==> src/rtl/result_sel_stage.sv <==
// Result select stage: picks one of NCH channels (or a forced zero) and
// holds the selected results in a two-entry in-order skid buffer.
module result_sel_stage #(
  parameter int WIDTH    = 12,
  parameter int NCH      = 8,
  parameter int SELW     = 3,
  parameter int ZERO_SEL = 0
) (
  input  logic                  clk,
  input  logic                  reset,
  input  logic [WIDTH*NCH-1:0]  in_data,
  input  logic [SELW-1:0]       in_sel,
  input  logic                  in_valid,
  output logic                  in_ready,
  output logic [WIDTH-1:0]      out_data,
  output logic [SELW-1:0]       out_sel,
  output logic                  out_zero,
  output logic                  out_badsel,
  output logic                  out_valid,
  input  logic                  out_ready
);

  typedef struct packed {
    logic [WIDTH-1:0] data;
    logic [SELW-1:0]  sel;
    logic             zero;
    logic             bad;
  } entry_t;

  typedef enum logic [1:0] {
    EMPTY = 2'd0,
    ONE   = 2'd1,
    TWO   = 2'd2
  } state_t;

  localparam logic [SELW:0] NCH_L = (SELW + 1)'(NCH);

  logic [WIDTH-1:0] masked [NCH];
  logic [WIDTH-1:0] sel_data;
  logic             sel_bad;
  entry_t           new_entry;
  entry_t           head_reg, head_next;
  entry_t           tail_reg, tail_next;
  state_t           state_reg, state_next;
  logic             push, pop;

  // Each channel contributes only when selected; the zero channel never does,
  // and an out-of-range selector matches no channel, so both yield zero.
  for (genvar gi = 0; gi < NCH; gi++) begin : g_ch
    localparam logic [SELW-1:0] IDX = SELW'(gi);
    if (gi == ZERO_SEL) begin : g_zero
      assign masked[gi] = '0;
    end else begin : g_data
      assign masked[gi] = (in_sel == IDX) ? in_data[gi*WIDTH +: WIDTH] : '0;
    end
  end

  always_comb begin
    sel_data = '0;
    for (int k = 0; k < NCH; k++) begin
      sel_data = sel_data | masked[k];
    end
  end

  assign sel_bad = ({1'b0, in_sel} >= NCH_L);

  always_comb begin
    new_entry.data = sel_data;
    new_entry.sel  = in_sel;
    new_entry.zero = (sel_data == '0);
    new_entry.bad  = sel_bad;
  end

  // Ready comes from the state register only, so no combinational path
  // from out_ready back to in_ready.
  assign in_ready  = (state_reg != TWO);
  assign out_valid = (state_reg != EMPTY);
  assign push      = in_valid && in_ready;
  assign pop       = out_valid && out_ready;

  always_comb begin
    state_next = state_reg;
    head_next  = head_reg;
    tail_next  = tail_reg;
    case (state_reg)
      EMPTY: begin
        if (push) begin
          head_next  = new_entry;
          state_next = ONE;
        end
      end
      ONE: begin
        if (push && pop) begin
          head_next = new_entry;
        end else if (push) begin
          tail_next  = new_entry;
          state_next = TWO;
        end else if (pop) begin
          state_next = EMPTY;
        end
      end
      TWO: begin
        if (pop) begin
          head_next  = tail_reg;
          state_next = ONE;
        end
      end
      default: begin
        state_next = EMPTY;
      end
    endcase
  end

  always_ff @(posedge clk or posedge reset) begin
    if (reset) begin
      state_reg <= EMPTY;
      head_reg  <= '0;
      tail_reg  <= '0;
    end else begin
      state_reg <= state_next;
      head_reg  <= head_next;
      tail_reg  <= tail_next;
    end
  end

  assign out_data   = head_reg.data;
  assign out_sel    = head_reg.sel;
  assign out_zero   = head_reg.zero;
  assign out_badsel = head_reg.bad;

endmodule

==> config.mk <==
export PLATFORM = ihp-sg13g2
export DESIGN_NAME = result_sel_stage
export DESIGN_NICKNAME = d
export VERILOG_FILES = /design/src/rtl/result_sel_stage.sv
export SDC_FILE = /design/constraint.sdc
export NUM_CORES = 1
export LEC_CHECK = 0
export BUFFER_PORTS_ARGS = -buffer_cell sg13g2_buf_2
export CAP_MARGIN = 20
export CORE_MARGIN = 20
export CORE_UTILIZATION = 54
export DETAILED_ROUTE_END_ITERATION = 16
export HOLD_SLACK_MARGIN = 0.12
export PLACE_DENSITY_LB_ADDON = 0.05
export SETUP_SLACK_MARGIN = 0.15
export SLEW_MARGIN = 10
export SYNTH_ARGS = -nofsm -noshare
export SYNTH_HDL_FRONTEND = slang
export SYNTH_SLANG_ARGS = --single-unit
==> constraint.sdc <==
create_clock -name clk -period 4.2 [get_ports clk]
set_input_delay 1.05 -clock clk [delete_from_list [all_inputs] [get_ports clk]]
set_output_delay 1.05 -clock clk [all_outputs]
set_load 0.02 [all_outputs]
---- After elaboration in Yosys (flattened, before gate mapping) ----
Cells that the tools add are included.
cells by class
  bitwise operators ....................... 7
  reduce and logical (&&, ||, !) cells .... 10
  muxes and demuxes ....................... 17
  eq/ne operators ......................... 15
operators by type and width
  cell                  number
  $mux W12              7
  $or A12 B12 Y12       6
  $mux W17              3
  $pmux W17 S3          1
  $eq A3 B3 Y1 const B  4
  $logic_not A12 Y1     1
  $mux W2               5
  $ne A2 B2 Y1 const B  5
  $reduce_and A4 Y1     2
  $eq A3 B2 Y1 const B  2
  $pmux W2 S3           1
  $eq A3 B1 Y1 const B  1
  $logic_and A1 B1 Y1   3
  $ne A3 B3 Y1 const B  1
  $reduce_and A3 Y1     1
  $reduce_bool A3 Y1    1
  $eq A2 B1 Y1 const B  1
  $eq A2 B2 Y1 const B  1
  $logic_not A2 Y1      1
  $reduce_bool A2 Y1    1
  $not A1 Y1            1
word-level totals
  bits in registers ....................... 35
  output and inout port bits .............. 19
  word-level logic and storage cells ...... 57

---- Depth between registers and ports, before layout ----
Gate-level depths: netlist of the first run.
  depth in word-level cells ............... 11
  gate-level depth with buffers ........... 9
  mapped depth without buffers ............ 6

---- Worst setup path before layout of the first run ----
No wires, ideal clock.
  path type ............................... input -> register
  start point ............................. input port in_sel[1]
  end point ............................... register head_reg, in the netlist out_zero
  required time ........................... 4083 ps
  path slack .............................. 2153 ps
  path buffers ............................ 2
  stages .................................. 8
  data arrival time ....................... 1930 ps
  cell sequence ........................... buf_8 > buf_8 > nand3b_1 > o21ai_1 > a221oi_1 > nand4_1 > nor4_2 > a21o_1
between the ends
  word-level cells in the longest chain between the ends .. 11
  elaborated cells on any way between the ends .. 24
  classes of those cells .................. eq/ne (7); mux (10); bitwise (6); reduce/logical (1)
ends and longest elaborated chain
  element                                       line    source
  start, declared                               12      input logic [SELW-1:0] in_sel,
  $eq A3 B1 Y1 or $eq A3 B2 Y1 (tied branches)  54      assign masked[gi] = (in_sel == IDX) ? in_data[gi*WIDTH +: WIDTH] : '0;
  $mux W12                                      54
  $or A12 B12 Y12 (5 in a row)                  61      sel_data = sel_data | masked[k];
  $or A12 B12 Y12 *                             61
  $logic_not A12 Y1 *                           70      new_entry.zero = (sel_data == '0);
  $mux W17, on equally long branches            93, 87
  $pmux W17 S3 *                                85      case (state_reg)
  end signal, assigned                          121     head_reg <= head_next;
  end, declared                                 42      entry_t head_reg, head_next;
Every way passes the cells marked *; elsewhere a longest branch is shown, timed or not. The select of a mux whose other input is x is not followed.
A chain may end at the register's enable or synchronous reset.

---- Worst setup path after layout of the first run ----
  start point ............................. input port in_sel[0]
  end point ............................... register head_reg, in the netlist out_zero
The elaborated chain is that of the path after synthesis.

==> results by group, run 1 <==
Power and ir drop
  • Cell internal pwr: 0.799 mW
  • Switching share of power: 0.233
  • Clk pwr share: 0.154
  • Leakage power: 182 nW
  • Worst vdd ir: ~1700 uV
  • Switching power: 0.243 mW
  • PwrDens: approximately 190 nW/um^2
  • Sequential power share: 0.593
  • Logic gate share of total power: 0.253

Worst hold path
  • Hold crit path type: flip-flop to flip-flop
  • Worst hold start: tail_reg[7]
  • Worst hold stages: 2
  • Worst Hold Path EP: tail_reg[7]

Cells and area
  • Fill count: between 400 and 500
  • Share of cells above drive strength 1: 0.296
  • Final Util: 0.696
  • # diodes: 0
  • Commonest non-fill, non-tap cell in the layout: buf_2
  • Number of flip-flops in the largest register: 16
  • Final nets: between 500 and 600
  • Final instance area: about 5500 um^2
  • Area growth from synthesis to layout: 22.2%
  • Commonest non-fill, non-tap cells in the layout: buf_2, a21oi_1, nor2_1, mux2_1, dfrbpq_1

STA
  • Slew headroom: 0.869
  • Hold WS: ~300 ps
  • Setup TNS: 0 ps
  • Final Setup Violations: 0
  • Tightest Pin Transition: about 330 ps
  • Final Cycle Share: 0.576
  • RSZ-0062 raised after global routing: false
  • Max-fanout violation count: 0
  • Hold Fails Final Rpt: 0
  • Clock skew: 6.57 ps
  • Max Fclk: a little over 0.4 GHz
  • Tmin final: roughly 2400 ps
  • Slew Limit Fails: 0

CTS
  • Clk sinks: 34
  • Clock Path Buffers: 2
  • CTS H-tree lvls: 3
  • Total CTS buffers: 9
  • Worst-path clk slew: 40 ps
  • Worst skew pair latency: about 220 ps
  • CTS Hold Bufs: 0
  • Post-CTS Setup Inserts: 0
  • Resize count post-CTS: 0
  • CTS tree: done
  • Clock root buffer: buf_4

Global routing
  • Grt total ovfl: 0
  • Vias in the first global route: 2,528
  • Global-route usage over all layers: 0.0863
  • Initial antenna violation count: 0
  • Largest net degree at the start of global routing: 9
  • Global-route wire length before repair: ~16 mm

Route
  • Initial DRC Count: approximately 140
  • DRT Wirelength: 10.8 mm
  • Pre-antenna DRT Iters: 5
  • WL Metal3: 5.19 mm
  • Number of nets with antenna violations after routing: 0
  • Vias/cell: between 5 and 6
  • Metal4 WL: 179 um
  • Metal2 Wirelength: ~5.4 mm
  • WL/cell: approximately 26 um
  • Number of remaining DRC errors: 0
  • Via count: 2,350

Yosys
  • Leading area contributor after synthesis: dfrbpq_1
  • Top cells by area, synth: dfrbpq_1, mux2_1, a21oi_1, nor2_1, buf_16
  • Yosys warns: 1
  • Top cell type's share of synthesized area: 0.371
  • Post-Syn Area: between 4000 and 5000 um^2
  • Synth cell types: 31
  • Mean Syn Cell Area: around 16 um^2
  • Post-Syn Nets: 387
  • Ys flop type: dfrbpq_1
  • Seq/Total Area, Yosys: 0.371
  • Post-Synthesis Cells: roughly 280
  • Synth Register Bits: 34

Die
  • Die area: 17,200 um^2
  • Core box area: just under 8000 um^2
  • IO Pins: 122
  • Initial Util: 0.570
  • Die height: roughly 130 um
  • Die Wd: approximately 130 um
  • # Taps: 0
  • Floorplan row count: 23

Critical path
  • Internal reg-to-reg setup slack: about 2800 ps
  • Reg2reg end: out_data[8]
  • Kind of critical path: primary input to flip-flop
  • CP endpoint kind: flip-flop
  • Crit path DAT: between 2000 and 3000 ps
  • Worst setup SP type: primary input
  • Crit path max fanout: 8
  • R2R depth: 7
  • WP data required: approximately 4300 ps
  • R2r startpoint: state_reg[1]

Placed design
  • Final HPWL DP: around 9 mm
  • Gpl congestion: between 0.6 and 0.7
  • Input/output buffers: ~110
  • Area after DPL: 5330 um^2

Run status
  • Status: finished clean

Run
  • Max-cap violation count: 0
[logic make-up after synthesis]
kind of cell | count (synthesis) | synth area share
buf+inv | 31 | 0.0949
simple gates | 116 | 0.244
flops | 34 | 0.371
other cells | 1 | 0.00162
mux | 34 | 0.137
compound gates | 68 | 0.152
[synth_stat cells (all sizes together) (2+ instances only)]
master and number:
nand3b 9, dfrbpq 34, a21oi 40, a22oi 7
and4 3, nor2b 15, mux2 34, nand4 4
nor2 34, nand2b 13, buf 21, and2 10
inv 10, a221oi 7, and3 7, o21ai 10
nand2 9, nor4 2, nand3 8, a21o 4
[power by group through the flow]
stage	clock, mW	sequential, mW	combinational [mW]
after CTS	0.164	0.619	0.268
after detailed placement	0	0.623	0.268
after floorplan	0	0.644	0.148
after global routing	0.176	0.627	0.290
after global placement	0	0.621	0.261
final	0.160	0.618	0.264
[final cells by class]
type / count / area [um^2] / share of cell area
tie: 1 / 7.26 / 0.00132
clock buffer: 9 / 131 / 0.0238
sequential: 34 / 1670 / 0.303
multi-input combinational: 218 / 2390 / 0.436
clock inverter: 6 / 32.7 / 0.00595
inverter: 10 / 61.7 / 0.0112
timing repair buffer: 138 / 1200 / 0.218
[worst max-delay path, cell delays in order]
cell	delay [ps]
buf_2	100
buf_1	170
buf_1	210
mux2_1	200
a22oi_1	80
and4_1	220
nand4_1	170
nor4_2	200
a21o_1	130
[worst max path at each step]
stage               depth (start not counted)          end       from  slack [ps]
floorplan                                   8     out_zero  in_sel[1]        2150
global placement                            9     out_zero  in_sel[0]        1570
detailed placement                          9  tail_reg[1]  in_sel[0]        1570
CTS                                         9     out_zero  in_sel[0]        1800
global route                                9     out_zero  in_sel[0]        1680
finish                                      9     out_zero  in_sel[0]        1780
[layer usage]
metal,global-route usage,vias to the layer above,part of all wire
Metal5,0,-,0
Metal4,0,0,0.017
Metal3,0.149,44,0.48
Metal2,0.202,1025,0.50
Metal1,-,1281,-
[stage by stage]
stage | cells | power (mW) | setup WS (ps)
after CTS | 416 | 1.05 | 1800
after floorplan | 284 | 0.792 | 2150
final | 416 | 1.04 | 1780
after global placement | 401 | 0.882 | 1570
after detailed placement | 401 | 0.891 | 1570
after global routing | 416 | 1.09 | 1680
Note: power is estimated with default switching activity, not from simulation.
==> run 2, diff against run 1 <==
--- a/config.mk
+++ b/config.mk
@@ -5,10 +5,11 @@
 export SDC_FILE = /design/constraint.sdc
 export NUM_CORES = 1
 export LEC_CHECK = 0
+export ABC_AREA = 1
 export BUFFER_PORTS_ARGS = -buffer_cell sg13g2_buf_2
 export CAP_MARGIN = 20
 export CORE_MARGIN = 20
-export CORE_UTILIZATION = 54
+export CORE_UTILIZATION = 50
 export DETAILED_ROUTE_END_ITERATION = 16
 export HOLD_SLACK_MARGIN = 0.12
 export PLACE_DENSITY_LB_ADDON = 0.05
==> constraint.sdc (replaced) <==
create_clock -name clk -period 2.51 [get_ports clk]
set_input_delay 0.6275 -clock clk [delete_from_list [all_inputs] [get_ports clk]]
set_output_delay 0.6275 -clock clk [all_outputs]
set_load 0.02 [all_outputs]
==> results by group, run 2 <==
Critical path
  • WP data required: 2610 ps (-1690 ps)
  • Reg2reg end: out_data[9]
  • CP endpoint kind: flip-flop
  • Crit path DAT: 1930 ps (-590 ps)
  • Kind of critical path: primary input to flip-flop
  • R2R depth: 8 (+1)
  • Internal reg-to-reg setup slack: 1050 ps (-1720 ps)
  • Worst setup SP type: primary input
  • Crit path max fanout: 8 (unchanged)
  • R2r startpoint: state_reg[1]

Route
  • Number of nets with antenna violations after routing: 0 (unchanged)
  • Pre-antenna DRT Iters: 4 (-1)
  • Number of remaining DRC errors: 0 (unchanged)
  • DRT Wirelength: 10.5 mm (-2.3%)
  • Vias/cell: 5.22 (-7.6%)
  • WL/cell: 21.9 um (-16%)
  • Via count: 2,511 (+6.9%)
  • Initial DRC Count: 112 (-22%)

STA
  • Tmin final: 1820 ps
  • Slew headroom: 0.869 (about the same)
  • Final Setup Violations: 0 (unchanged)
  • Slew Limit Fails: 0 (unchanged)
  • Max Fclk: 0.549 GHz
  • Max-fanout violation count: 0 (unchanged)
  • RSZ-0062 raised after global routing: false
  • Tightest Pin Transition: 329 ps (+1.99 ps)
  • Post-route setup slack: 689 ps (-1090 ps)
  • Hold Fails Final Rpt: 0 (unchanged)
  • Hold WS: 290 ps (-5.70 ps)
  • Setup TNS: 0 ps (unchanged)
  • Clock skew: 3.99 ps (-2.58 ps)
  • Final Cycle Share: 0.725

Yosys
  • Top cells by area, synth: dfrbpq_1, nand2_1, a21oi_1, nor2_1, nor2_2
  • Post-Syn Area: 4360 um^2 (-2.9%)
  • Cell with the most instances after synthesis: nand2_1
  • Ys flop type: dfrbpq_1
  • Xor/xnor share of the synthesized area: 0 (unchanged)
  • Top cell type's share of synthesized area: 0.382 (+0.0111)
  • Yosys warns: 1 (unchanged)
  • Post-Synthesis Cells: 349 (+23%)
  • Seq/Total Area, Yosys: 0.382 (+0.0111)
  • Post-Syn Nets: 452 (+17%)
  • Simple-Gate Fraction of Synth Area: 0.402 (+0.158)
  • Mean Syn Cell Area: 12.5 um^2 (-21%)
  • Main combinational cell family by area after synthesis: simple AND/OR/NAND/NOR gates
  • Commonest cells post-synth: nand2_1, nor2_1, a21oi_1, dfrbpq_1, inv_1
  • Synth Register Bits: 34 (unchanged)
  • Post-synthesis mux area share: 0 (-0.137)
  • Leading area contributor after synthesis: dfrbpq_1
  • Post-synthesis compound-gate area fraction: 0.127 (-0.0249)
  • Synth cell types: 22 (-29%)

Cells and area
  • Final Util: 0.651 (-0.0453)
  • Commonest non-fill, non-tap cell in the layout: buf_2
  • Area growth from synthesis to layout: 26.0%
  • Number of flip-flops in the largest register: 16 (unchanged)
  • Commonest non-fill, non-tap cells in the layout: buf_2, nand2_1, nor2_1
  • Non-Filler Instances: 481 (+16%)
  • Share of cells above drive strength 1: 0.331 (+0.0349)
  • # diodes: 0 (unchanged)
  • Final nets: 580 (+13%)
  • Final instance area: 5500 um^2 (+0.13%)

CTS
  • Worst-path clk slew: 40 ps (about the same)
  • CTS Hold Bufs: 0 (unchanged)
  • CTS tree: done
  • Clock Path Buffers: 2 (unchanged)
  • Clk sinks: 34 (unchanged)
  • Total CTS buffers: 9 (unchanged)
  • Post-CTS Setup Inserts: 0 (unchanged)
  • Clock root buffer: buf_4
  • CTS H-tree lvls: 3 (unchanged)
  • Resize count post-CTS: 0 (unchanged)
  • Worst skew pair latency: 220 ps (about the same)

Power and ir drop
  • Worst vdd ir: 2110 uV (+28%)
  • Leakage power: 212 nW (+17%)
  • PwrDens: 330 nW/um^2 (+74%)
  • Overall Power: 1.81 mW (+74%)

Global routing
  • Largest net degree at the start of global routing: 9 (unchanged)
  • Vias in the first global route: 2,660 (+5.2%)
  • Initial antenna violation count: 0 (unchanged)
  • Grt total ovfl: 0 (unchanged)
  • Global-route wire length before repair: 16.4 mm (+0.26%)
  • Global-route usage over all layers: 0.0840 (-0.00227)

Run
  • Max-cap violation count: 0 (unchanged)

Die
  • Die height: 133 um (+1.7%)
  • Die area: 17,800 um^2 (+3.4%)
  • Initial Util: 0.516 (-0.0533)
  • # Taps: 0 (unchanged)
  • Die Wd: 133 um (+1.7%)
  • IO Pins: 122 (unchanged)
  • Core box area: 8450 um^2 (+7.1%)
  • Floorplan row count: 24 (+4.3%)

Worst hold path
  • Worst hold start: out_data[3]
  • Hold crit path type: flip-flop to flip-flop
  • Worst Hold Path EP: out_data[3]
  • Worst hold stages: 2 (unchanged)

Placed design
  • Input/output buffers: 108 (unchanged)
  • Area after DPL: 5330 um^2 (+0.14%)
  • Final HPWL DP: 8.99 mm (-2.4%)
  • Placed Cells: 466 (+16%)
  • DP Worst Slack: 483 ps (-1090 ps)
  • Gpl congestion: 0.610 (-0.23%)

Run status
  • Status: finished clean
-- run 2: cell types whose count changed in the layout (fill, tap and decap cells not counted), sizes merged, moves of 10 or more --
cell	previous run	this run
nand3	8	23
nor3	0	21
nand2	9	71
and2	10	0
nor2	34	68
nand2b	13	0
inv	16	40
mux2	34	0
-- run 2: area by class of cell --
class	instances	area, um^2
Fill cell	483	2950
Multi-Input combinational cell	266	2310
Inverter	34	205
Sequential cell	34	1670
Clock inverter	6	32.7
Tie cell	1	7.26
Timing Repair Buffer	131	1150
Clock buffer	9	131
-- run 2: cell families after synthesis --
group	after synthesis
AO/OA/AOI/OAI	59
buffers and inverters	48
flip-flops	34
other	1
AND/OR/NAND/NOR	207
-- run 2: layer usage --
metal,routed length [um],track usage,vias to the layer above
Metal1,-,-,1403
Metal2,5480,0.200,1100
Metal3,5040,0.143,8
Metal4,22,0,0
Metal5,0,0,-
-- run 2: power breakdown --
part	switching, mW	internal (mW)
clock network	0.125	0.138
logic	0.262	0.196
registers	0.0678	1.02
total	0.455	1.36
-- run 2: worst max-delay path by stage --
stage	from	slack [ps]	cells after the start	endpoint
floorplan	in_sel[2]	1060	12	out_zero
global placement	in_sel[2]	490	15	out_zero
detailed placement	in_sel[2]	480	15	out_zero
CTS	in_sel[2]	710	15	out_zero
global route	in_sel[2]	560	15	out_zero
finish	in_sel[2]	690	15	out_zero
-- run 2: worst max-delay path, stage by stage --
cell,delay [ps]
buf_2,100
buf_2,160
inv_4,60
buf_1,120
nand2_1,150
nor2b_1,70
nor2_1,60
nand2_1,80
nor2_2,90
nand2_1,60
nor2_1,90
nand3_1,120
nand2_1,60
nand2_1,50
nand2_1,30
